`src/rtl/mem_arb_pkg.sv`:
```
// rtl/mem_arb_pkg.sv - shared types and constants for the memory port arbiter
package mem_arb_pkg;

  typedef enum logic [1:0] {
    ST_IDLE   = 2'd0,
    ST_ACCESS = 2'd1,
    ST_DONE   = 2'd2
  } arb_state_t;

  localparam logic REQ_CPU = 1'b0;
  localparam logic REQ_DMA = 1'b1;

  // Width of the read latency down-counter; it must hold READ_LAT itself.
  function automatic int lat_cnt_w(input int read_lat);
    return (read_lat < 1) ? 1 : $clog2(read_lat + 1);
  endfunction

endpackage

```
`src/rtl/mem_arbiter_arb_rr2.sv`:
```
// rtl/mem_arbiter_arb_rr2.sv - two-way round-robin grant with last-winner pointer
module arb_rr2
  import mem_arb_pkg::*;
(
  input  logic       clock,
  input  logic       resetn,
  input  logic [1:0] req,
  input  logic       update,
  output logic       grant_valid,
  output logic       grant_idx
);

  logic last;

  // Under contention the requester that did not win last time goes first.
  always_comb begin
    grant_valid = |req;
    case (req)
      2'b01:   grant_idx = REQ_CPU;
      2'b10:   grant_idx = REQ_DMA;
      default: grant_idx = ~last;
    endcase
  end

  always_ff @(posedge clock or negedge resetn) begin
    if (!resetn) begin
      last <= REQ_DMA;
    end else if (update && grant_valid) begin
      last <= grant_idx;
    end
  end

endmodule

```
`src/rtl/mem_arbiter.sv`:
```
// rtl/mem_arbiter.sv - two-requester arbiter and sequencer for one synchronous memory port
module mem_arbiter
  import mem_arb_pkg::*;
#(
  parameter int DATA_W   = 16,
  parameter int ADDR_W   = 16,
  parameter int READ_LAT = 1
) (
  input  logic              clock,
  input  logic              resetn,
  input  logic              req0,
  input  logic              req1,
  input  logic              we0,
  input  logic              we1,
  input  logic [ADDR_W-1:0] addr0,
  input  logic [ADDR_W-1:0] addr1,
  input  logic [DATA_W-1:0] wdata0,
  input  logic [DATA_W-1:0] wdata1,
  output logic              ack0,
  output logic              ack1,
  output logic [DATA_W-1:0] rdata,
  output logic [ADDR_W-1:0] mem_addr,
  output logic              mem_we,
  output logic [DATA_W-1:0] mem_wdata,
  input  logic [DATA_W-1:0] mem_rdata,
  output logic              busy
);

  localparam int CNT_W = lat_cnt_w(READ_LAT);

  arb_state_t        state;
  logic              owner;
  logic              is_wr;
  logic [CNT_W-1:0]  cnt;
  logic              grant_valid;
  logic              grant_idx;
  logic              sel_we;
  logic [ADDR_W-1:0] sel_addr;
  logic [DATA_W-1:0] sel_wdata;

  arb_rr2 u_rr (
    .clock       (clock),
    .resetn      (resetn),
    .req         ({req1, req0}),
    .update      (state == ST_IDLE),
    .grant_valid (grant_valid),
    .grant_idx   (grant_idx)
  );

  always_comb begin
    sel_we    = we0;
    sel_addr  = addr0;
    sel_wdata = wdata0;
    if (grant_idx == REQ_DMA) begin
      sel_we    = we1;
      sel_addr  = addr1;
      sel_wdata = wdata1;
    end
  end

  // Reset clears mem_we asynchronously so an aborted write never lands.
  always_ff @(posedge clock or negedge resetn) begin
    if (!resetn) begin
      state     <= ST_IDLE;
      owner     <= REQ_CPU;
      is_wr     <= 1'b0;
      cnt       <= '0;
      mem_addr  <= '0;
      mem_we    <= 1'b0;
      mem_wdata <= '0;
      rdata     <= '0;
    end else begin
      case (state)
        ST_IDLE: begin
          if (grant_valid) begin
            owner     <= grant_idx;
            is_wr     <= sel_we;
            mem_addr  <= sel_addr;
            mem_wdata <= sel_wdata;
            mem_we    <= sel_we;
            cnt       <= sel_we ? '0 : CNT_W'(READ_LAT);
            state     <= ST_ACCESS;
          end
        end
        ST_ACCESS: begin
          if (is_wr || cnt == '0) begin
            mem_we <= 1'b0;
            if (!is_wr) begin
              rdata <= mem_rdata;
            end
            state <= ST_DONE;
          end else begin
            cnt <= cnt - CNT_W'(1);
          end
        end
        ST_DONE: begin
          state <= ST_IDLE;
        end
        default: begin
          state <= ST_IDLE;
        end
      endcase
    end
  end

  assign ack0 = (state == ST_DONE) && (owner == REQ_CPU);
  assign ack1 = (state == ST_DONE) && (owner == REQ_DMA);
  assign busy = (state != ST_IDLE);

endmodule
```
`config.mk`:
```
export PLATFORM = ihp-sg13g2
export DESIGN_NAME = mem_arbiter
export DESIGN_NICKNAME = d
export VERILOG_FILES = /design/src/rtl/mem_arb_pkg.sv /design/src/rtl/mem_arbiter_arb_rr2.sv /design/src/rtl/mem_arbiter.sv
export SDC_FILE = /design/constraint.sdc
export NUM_CORES = 1
export LEC_CHECK = 0
export BUFFER_PORTS_ARGS = -buffer_cell sg13g2_buf_2
export CAP_MARGIN = 20
export CORE_MARGIN = 25
export CORE_UTILIZATION = 42
export DETAILED_ROUTE_END_ITERATION = 7
export PLACE_DENSITY = 0.88
export RECOVER_POWER = 100
export SLEW_MARGIN = 20
export SYNTH_ARGS = -nofsm -noshare
export SYNTH_HDL_FRONTEND = slang
export SYNTH_SLANG_ARGS = --single-unit
```
`constraint.sdc`:
```
create_clock -name clock -period 0.9 [get_ports clock]
set_input_delay 0 -clock clock [delete_from_list [all_inputs] [get_ports clock]]
set_output_delay 0 -clock clock [all_outputs]
set_load 0.03 [all_outputs]
```
## Word-level counts from Yosys, hierarchy flattened

Index checks and enable logic that the tools add are counted.

- Add/sub/neg operators: 1
- Equal/unequal tests: 7
- Multiplexer cells: 14
- Bitwise operators: 4
- Reduce and logical (&&, ||, !) cells: 13

Operators with widths:

| operator | number |
|---|---|
| two-way mux 16 bit | 2 |
| AND reduction 3 bit | 3 |
| two-way mux 1 bit | 6 |
| != test 2 bit, second input constant | 3 |
| one-hot mux 1 bit (2 select lines) | 3 |
| equality test 2 x 1 -> 1 bit, second input constant | 2 |
| equality test 2 bit, second input constant | 2 |
| two-way mux 2 bit | 2 |
| inverter 1 bit | 4 |
| one-hot mux 2 bit (2 select lines) | 1 |
| AND reduction 2 bit | 2 |
| nonzero test 2 bit | 2 |
| logical AND 1 bit | 3 |
| zero test 2 bit | 1 |
| OR reduction 2 bit | 1 |
| logical OR 1 bit | 1 |
| subtractor 1 bit, second input constant | 1 |

- Flip-flop bits (word level): 55
- Input port bits: 86
- Output and inout port bits: 52
- Logic and storage cells: 48

## Depth between registers and ports, before layout

Gate-level depths: netlist (run 1).

- Depth after elaboration: 6
- Mapped depth: 6
- Mapped depth without buffers: 4

## Cells and area by module

Synthesis (run 1) repeated with hierarchy kept, for this count alone.

- Cells, all modules: 177
- Area, all modules: 4670.3 um^2

By module, submodules not included:

| module | instances | cells each | area an instance (um^2) | seq. area each (um^2) |
|---|---|---|---|---|
| mem_arbiter | 1 | 169 | 4552.3 | 2645.4 |
| arb_rr2 | 1 | 8 | 117.9 | 49.0 |

## Worst setup path after synthesis (run 1)

OpenSTA, ideal clock, no wires.

- Kind: reg-to-reg
- From: reg state[0]
- To: reg rdata[0]
- Setup time: 0.122 ns
- Data arrival time: 0.796 ns
- Data required time: 0.778 ns
- Slack: -0.018 ns
- Stages on the path, launching flop included: 6
- Buffers on the path: 1
- Period minus slack after synthesis: 0.918 ns
- Cell sequence: dfrbpq_1 nor2b_2 nand2b_2 nor2_2 buf_8 mux2_1

- Cells in the longest elaborated chain, start to end: 2

Ends and longest elaborated chain:

| what | RTL line | source |
|---|---|---|
| start: declaration | mem_arbiter.sv:31 | `arb_state_t state;` |
| start signal: assignment | mem_arbiter.sv:64 | `state <= ST_IDLE;` |
| start signal: assignment | mem_arbiter.sv:82 | `state <= ST_ACCESS;` |
| start signal: assignment | mem_arbiter.sv:91 | `state <= ST_DONE;` |
| equality test 2 x 1 -> 1 bit | mem_arbiter.sv:73 | `case (state)` |
| AND reduction 3 bit (no line) | - |  |
| end signal: assignment | mem_arbiter.sv:89 | `rdata <= mem_rdata;` |
| end: declaration | mem_arbiter.sv:21 | `output logic [DATA_W-1:0] rdata,` |

No other way between the ends.
A chain may end at the register's enable or synchronous reset.

## Final worst setup path (run 1)

- From: reg state[0]
- To: reg mem_wdata[14]

- Cells in the longest elaborated chain, start to end: 2

Ends and longest elaborated chain:

| what | RTL line | source |
|---|---|---|
| zero test 2 bit | mem_arbiter.sv:73 |  |
| AND reduction 2 bit (no line) | - |  |
| end signal: assignment | mem_arbiter.sv:79 | `mem_wdata <= sel_wdata;` |
| end: declaration | mem_arbiter.sv:24 | `output logic [DATA_W-1:0] mem_wdata,` |

No other way between the ends.

==> results of run 1 <==
-- worst paths after layout --
kind,startpoint,endpoint
worst max-delay path,state[0],mem_wdata[14]
worst min-delay path,we1,cnt
worst max register to register,state[0],mem_wdata[14]
worst min register to register,mem_wdata[12],mem_wdata[12]
max in group asynchronous,resetn,rdata[12]
min in group asynchronous,resetn,mem_wdata[11]
-- area by class of cell --
class                   count  area [um2]
repair buffers            267        3182
flip-flops and latches     55        2698
fillers                   412        2268
multi-input cells         137        1626
inverters                  34       185.1
clock buffers               9       130.6
clock inverters             1       5.443
-- state kept, by name, summed over array words and instances, names as in the netlist --
| signal | flops |
|---|---|
| mem_we | 1 |
| state | 2 |
| mem_wdata | 16 |
| cnt | 1 |
| rdata | 16 |
| owner | 1 |
| u_rr.last | 1 |
| is_wr | 1 |
| mem_addr | 16 |
-- cell usage after synthesis (all sizes together) --
library cell and n:
dfrbpq 55, a21oi 34, inv 34, a22oi 32
nand2 32, mux2 19, buf 16, nor2b 5
nand2b 3, nor2 3, a21o 2, and2 2
o21ai 2, or2 2, nand3 1
-- timing repair --
item	4_1_cts	5_1_grt
setup endpoints to repair	45	51
hold endpoints to repair	48	0
pin swaps	12	16
hold buffers	80	0
setup buffers	6	3
gates resized for setup	45	12
-- worst max-delay path: stages, from the launching register on --
cell and delay (ps):
dfrbpq_2 190, or2_2 140, or2_2 180, buf_8 110
buf_8 80, a21oi_2 70, a22oi_1 90
-- cells by family after synthesis --
group | Yosys count
compound gates | 70
mux | 19
flops | 55
buf+inv | 50
simple gates | 48
-- report_power, final --
part	internal (mW)	total [mW]	switching, mW
clock	0.372	0.861	0.489
combinational	2.38	5.33	2.95
sequential	4.97	5.41	0.437
-- layout by cell type (no fill, tap or decap) --
cell type and count:
a21o_1 1, a21o_2 1, a21oi_1 1, a21oi_2 33, a22oi_1 32, and2_1 2, buf_1 74, buf_16 3
buf_2 94, buf_4 12, buf_8 13, dfrbpq_1 53, dfrbpq_2 2, dlygate4sd3_1 80, inv_1 35, mux2_1 13
mux2_2 6, nand2_1 32, nand2b_1 2, nand2b_2 1, nand3_1 1, nor2_1 2, nor2_2 1, nor2b_1 4
nor2b_2 1, o21ai_1 2, or2_2 2
-- metal layers --
layer	share of wire, %	routed length (um)	global-route usage, %	vias to the layer above
Metal3	41	6645	13.02	177
Metal4	9.9	1620	0.9971	0
Metal5	0	0	0	-
Metal2	49	8081	24.37	1381
Metal1	-	-	-	1388
==> flow_summary.yaml, run 1 <==
critical_path:
  critical_path_class: "register to register"
  cp_max_fo: 5
  arrival_ps: 1080
  worst_setup_path_end_kind: "register"
  cp-start-kind: "register"
  ff2ff_path_depth: 6
  ff2ff_setup_slack_ps: -80
  critPathRequiredTime_ps: 1000
global_routing:
  grt.overflow.total: 0
  grt_start_max_net_pins: 9
  antenna_found_initial: 0
  grt_pass1_wl_um: 23410
  grt_pass1_vias: 2966
  track_usage_pct: 9.237
clocking:
  clock_path_buffers: 2
  cts_tree: "done"
  clock-sinks: 55
  root_buffer: "buf_4"
  clk_pin_slew_ps: 50
  htreeDepth: 3
  numCtsBuffers: 9
  clk_latency_ps: 230
finish:
  finalNonFillerCells: 503
  diodes: 0
  final_nets: 590
  syn_to_final_growth_pct: 74.16
  fin_area_um2: 7827
  drive_gt1_share_pct: 33.60
  final_util_pct: 77.53
timing:
  rsz0062_at_grt: "yes"
  drv_fanout: 0
  slew_viol_final: 0
  slew_headroom_pct: 90.09
  tns_ps: -1600
  fin_skew_ps: 5.222
  hold_violations: 0
  tightestPinTransition_ps: 248.6
  worst_slack_ps: -84.55
  layout_min_cycle_time_ps: 984.6
  worst_hold_slack_ps: 78.60
  fin_crit_sh_pct: 109.4
  max_freq_mhz: 1016
  final-setup-viol-count: 48
power_and_ir_drop:
  finalPower_mw: 11.60
  p_per_area_nw_per_um2: 1482
  vdd_ir_drop_max_mv: 13.92
  leakage_nw: 224.9
floorplanning:
  die_h_um: 153.4
  pin_count: 138
  die_w_um: 153.4
  die-area_um2: 23550
  nWellTaps: 0
  core_area_um2: 10100
  initial_core_util_pct: 44.52
  rows: 26
routing:
  viasPerCell: 5.857
  antenna_left: 0
  routedWlPerCell_um: 32.50
  vias: 2946
  drtIter0Drc: 223
  drcViolationCount: 0
  first_pass_iters: 4
  routed_wl_um: 16350
logic_synthesis:
  avgSynthCellArea_um2: 18.57
  synth_mux_area_share_pct: 7.915
  syn_inst: 242
  synth_top_area_share_pct: 59.97
  yosysWarnings: 1
  synth.largest_area_cell: "dfrbpq_1"
  synth_fp_nets: 328
  synth_comb_area_leader: "compound AO/OA/AOI/OAI gates"
  synthXorXnorAreaFrac_pct: 0
  ys_seq_elements: 55
  synth_area_leaders: "dfrbpq_1 (60%), a22oi_1 (7.7%), a21oi_1 (6.7%)"
  synth.distinct_cells: 24
  ys_seq_area_share_pct: 59.97
  syn-cell-area_um2: 4494
  yosys.area_share.simple_pct: 8.601
  synth_compound_area_share_pct: 15.68
placement:
  dpl-instance-area_um2: 6042
  port-buffer-count: 137
  globalplace.congestion: 0.5904
  dp_cells: 404
  dp_slack_ps: -67.59
  place_hpwl_um: 10130
status:
  violations: "setup timing"
  status: "finished, violations left"
flow_run:
  drv_cap: 0
min_path:
  whs_path_depth: 3
  hp-class: "input port to register"
Note: power is estimated with default switching activity, not from simulation.
==> run 2, diff against run 1 <==
--- a/config.mk
+++ b/config.mk
@@ -10,7 +10,7 @@
 export CORE_MARGIN = 25
 export CORE_UTILIZATION = 42
 export DETAILED_ROUTE_END_ITERATION = 7
-export PLACE_DENSITY = 0.88
+export PLACE_DENSITY = 0.78
 export RECOVER_POWER = 100
 export SLEW_MARGIN = 20
 export SYNTH_ARGS = -nofsm -noshare
==> run 2 against run 1 <==
The flow still finishes with violations (setup timing); first-iteration DRC count is 1.3% lower; clock skew is essentially flat; sequential share of layout area is 0.36 points lower; die area is the same; critical path type unchanged; critical endpoint unchanged.
==> flow_summary.yaml, run 2 (synthesized netlist as in run 1, its figures left out) <==
status:
  status: "finished, violations left"
  violations: "setup timing"
timing:
  fin_skew_ps: 5.212
  rsz0062_at_grt: "yes"
  slew_headroom_pct: 91.72
  fin_crit_sh_pct: 107.8
  drv_fanout: 0
  tightestPinTransition_ps: 207.6
  hold_violations: 0
  final-setup-viol-count: 30
  worst_slack_ps: -70.02
  max_freq_mhz: 1031
  worst_hold_slack_ps: 38.89
  slew_viol_final: 0
  layout_min_cycle_time_ps: 970.0
  tns_ps: -827.7
clocking:
  clk_pin_slew_ps: 50
  cts_tree: "done"
  numCtsBuffers: 9
  clk_latency_ps: 230
  htreeDepth: 3
  clock-sinks: 55
  root_buffer: "buf_4"
  clock_path_buffers: 2
critical_path:
  cp_max_fo: 8
  arrival_ps: 1080
  ff2ff_path_depth: 6
  critical_path_class: "register to register"
  worst_setup_path_end_kind: "register"
  path_cells: "or2_2 -> or2_1 -> buf_8 -> buf_2 -> a21oi_1 -> a22oi_1"
  critPathRequiredTime_ps: 1010
  cpPeakStageDelay_ps: 190
  cp-start-kind: "register"
  cp_slowest_cell: "dfrbpq_2"
global_routing:
  track_usage_pct: 8.688
  grt.overflow.total: 0
  grt_start_max_net_pins: 9
  grt_pass1_wl_um: 22370
  antenna_found_initial: 0
  grt_pass1_vias: 2939
routing:
  first_pass_iters: 4
  viasPerCell: 5.583
  vias: 2842
  antenna_left: 0
  drcViolationCount: 0
  routed_wl_um: 15750
  routedWlPerCell_um: 30.94
  wirelength_metal2_um: 8414
  wl_metal4_um: 1003
  wl_metal3_um: 6329
  drtIter0Drc: 220
floorplanning:
  nWellTaps: 0
  initial_core_util_pct: 44.52
  rows: 26
  pin_count: 138
  core_area_um2: 10100
  die_h_um: 153.4
  die_w_um: 153.4
  die-area_um2: 23550
power_and_ir_drop:
  vdd_ir_drop_max_mv: 17.40
  leakage_nw: 225.3
  finalPower_mw: 11.58
  p_per_area_nw_per_um2: 1465
finish:
  final_util_pct: 78.31
  layout_commonest_cell: "buf_2"
  finalNonFillerCells: 509
  drive_gt1_share_pct: 32.61
  layout_common_cells: "buf_2 (95), dlygate4sd3_1 (81), buf_1 (78)"
  final_nets: 596
  fin_area_um2: 7905
  syn_to_final_growth_pct: 75.90
  reg.largest.list: "mem_addr: 16 flops, mem_wdata: 16 flops, rdata: 16 flops"
  diodes: 0
placement:
  dp_cells: 413
  port-buffer-count: 137
  dpl-instance-area_um2: 6091
  place_hpwl_um: 10110
  globalplace.congestion: 0.5813
  dp_slack_ps: -63.28
flow_run:
  drv_cap: 0
min_path:
  whs_path_depth: 3
  hp-class: "input port to register"
-- run 2: where the power goes --
group / switching, mW / internal (mW) / total, mW
clock network: 0.502 / 0.373 / 0.875
registers: 0.389 / 4.97 / 5.35
logic: 2.91 / 2.44 / 5.35
-- run 2: per-layer routing --
| metal | vias up | share of wire (%) | GRT usage (%) |
|---|---|---|---|
| Metal3 | 122 | 40 | 12.36 |
| Metal1 | 1401 | - | - |
| Metal4 | 0 | 6.4 | 1.035 |
| Metal2 | 1319 | 53 | 22.68 |
| Metal5 | - | 0 | 0 |
-- run 2: worst paths after layout --
check                       startpoint             to  slack (ps)
max                           state[0]  mem_wdata[14]         -70
min reg2reg                mem_addr[5]    mem_addr[5]         300
min in group asynchronous       resetn       rdata[6]         430
max in group asynchronous       resetn   mem_wdata[6]          30
max reg2reg                   state[0]  mem_wdata[14]         -70
min                                we1            cnt          40
-- run 2: area by class of cell --
class                   instances  area (um2)
clock inverters                 1       5.443
flip-flops and latches         55        2696
inverters                      34       185.1
fillers                       386        2190
repair buffers                273        3280
multi-input cells             137        1608
clock buffers                   9       130.6
-- run 2: timing repair --
item,CTS,global route
endpoints found under the setup margin,32,52
gates resized for setup,31,29
setup buffers,2,3
endpoints found under the hold margin,50,0
hold buffers,81,0
pin swaps,5,12
-- run 2: worst max-delay path, delay by kind of cell, from the launching register on --
family,cells,cell delay [ps]
AO/OA/AOI/OAI,2,140
AND/OR/NAND/NOR,2,290
flip-flops,1,190
buffers and inverters,2,230
==> run 3, diff against run 2 <==
--- a/config.mk
+++ b/config.mk
@@ -5,11 +5,12 @@
 export SDC_FILE = /design/constraint.sdc
 export NUM_CORES = 1
 export LEC_CHECK = 0
-export BUFFER_PORTS_ARGS = -buffer_cell sg13g2_buf_2
+export BUFFER_PORTS_ARGS = -buffer_cell sg13g2_buf_4
 export CAP_MARGIN = 20
 export CORE_MARGIN = 25
 export CORE_UTILIZATION = 42
 export DETAILED_ROUTE_END_ITERATION = 7
+export MAX_ROUTING_LAYER = Metal4
 export PLACE_DENSITY = 0.78
 export RECOVER_POWER = 100
 export SLEW_MARGIN = 20
==> run 3 against run 2 <==
The run still ends with setup timing unresolved; via count is 4.2% higher; fmax down 2.0%; sequential power grew 0.7%; core utilization is 4.1 points higher; total power rose by 1.9%; flip-flop and latch count unchanged; worst hold slack improved by 13 ps; largest power group is now combinational cells.
==> flow_summary.yaml, run 3 (synthesized netlist as in run 1, its figures left out) <==
status:
  status: "finished, violations left"
  violations: "setup timing"
routing:
  vias: 2962
  routedWlPerCell_um: 32.92
  wl_metal3_um: 6702
  routed_wl_um: 16690
  wirelength_metal2_um: 9252
  antenna_left: 0
  wl_metal4_um: 733
  drtIter0Drc: 178
  drcViolationCount: 0
  viasPerCell: 5.842
  first_pass_iters: 4
floorplanning:
  initial_core_util_pct: 44.52
  rows: 26
  core_area_um2: 10100
  die-area_um2: 23550
  pin_count: 138
  die_w_um: 153.4
  die_h_um: 153.4
  nWellTaps: 0
clocking:
  clock-sinks: 55
  htreeDepth: 3
  clk_pin_slew_ps: 50
  clock_path_buffers: 2
  cts_tree: "done"
  root_buffer: "buf_4"
  clk_latency_ps: 240
  numCtsBuffers: 9
critical_path:
  worst_setup_path_end_kind: "register"
  cp_max_fo: 6
  critPathRequiredTime_ps: 1010
  ff2ff_setup_slack_ps: -90
  r2r_start: "state[1]"
  startpoint: "state[1]"
  critical_path_class: "register to register"
  cp-start-kind: "register"
  ff2ff_path_depth: 6
  arrival_ps: 1100
finish:
  finalNonFillerCells: 507
  reg.largest.list: "mem_addr: 16 flops, mem_wdata: 16 flops, rdata: 16 flops"
  final_nets: 594
  drive_gt1_share_pct: 32.94
  layout_commonest_cell: "buf_4"
  layout_common_cells: "buf_4 (95), dlygate4sd3_1 (81), buf_1 (76)"
  diodes: 0
  final_util_pct: 82.40
  syn_to_final_growth_pct: 85.10
min_path:
  whs_path_depth: 3
  min_from: "we0"
  hp-class: "input port to register"
power_and_ir_drop:
  vdd_ir_drop_max_mv: 15.54
  leakage_nw: 216.0
  finalPower_mw: 11.80
  p_per_area_nw_per_um2: 1419
timing:
  worst_slack_ps: -89.53
  worst_hold_slack_ps: 51.42
  layout_min_cycle_time_ps: 989.5
  fin_crit_sh_pct: 109.9
  final-setup-viol-count: 47
  slew_headroom_pct: 92.30
  slew_viol_final: 0
  hold_violations: 0
  max_freq_mhz: 1011
  drv_fanout: 0
  rsz0062_at_grt: "yes"
  fin_skew_ps: 7.929
  tightestPinTransition_ps: 193.1
placement:
  dp_cells: 410
  dp_slack_ps: -54.76
  globalplace.congestion: 0.7182
  port-buffer-count: 137
  place_hpwl_um: 10490
global_routing:
  grt.overflow.total: 0
  antenna_found_initial: 0
  track_usage_pct: 12.68
  grt_start_max_net_pins: 9
  grt_pass1_vias: 3037
  grt_pass1_wl_um: 23730
flow_run:
  drv_cap: 0
[run 3: cell count changes in the layout (fill, tap and decap cells not counted), sizes merged]
cell and change:
buf -2
[run 3: cell type report]
class	count	area, um2
Timing Repair Buffer	271	3689
Sequential cell	55	2696
Fill cell	331	1776
Multi-Input combinational cell	137	1613
Inverter	34	185.1
Clock buffer	9	130.6
Clock inverter	1	5.443
[run 3: through the flow]
step	setup TNS [ps]	instance area [um2]
4_1_cts	-549.4	8524
3_5_place_dp	-687.0	6826
5_1_grt	-4180	8319
6_report	-1775	8319
2_1_floorplan	-174.8	4514
3_3_place_gp	0	6826
[run 3: metal layers]
| metal | part of all wire [%] | vias up | global-route usage (%) |
|---|---|---|---|
| Metal3 | 40 | 128 | 13.16 |
| Metal5 | 0 | - | - |
| Metal4 | 4.4 | 0 | 0.4794 |
| Metal1 | - | 1397 | - |
| Metal2 | 55 | 1437 | 24.28 |
[run 3: critical path: stages, from the launching register on]
cell	delay, ps
dfrbpq_1	180
or2_2	140
or2_2	180
buf_8	120
buf_8	90
a21oi_2	70
a22oi_1	80
[run 3: power by group]
group | internal [mW] | switching (mW)
Sequential | 4.96 | 0.422
Combinational | 2.47 | 3.06
Clock | 0.373 | 0.518
Total | 7.80 | 4.00
[run 3: worst paths after layout]
path	to
worst min register to register	mem_wdata[9]
min in group asynchronous	mem_addr[15]
worst max-delay path	mem_addr[1]
worst min-delay path	cnt
worst max register to register	mem_addr[1]
max in group asynchronous	mem_wdata[8]
[run 3: repair_timing]
action | in CTS | in global routing
pin swaps | 5 | 11
setup buffers | 3 | 3
hold buffers | 81 | 0
endpoints found under the setup margin | 38 | 55
endpoints found under the hold margin | 50 | 0
cloned | 0 | 0
resized for setup | 35 | 21
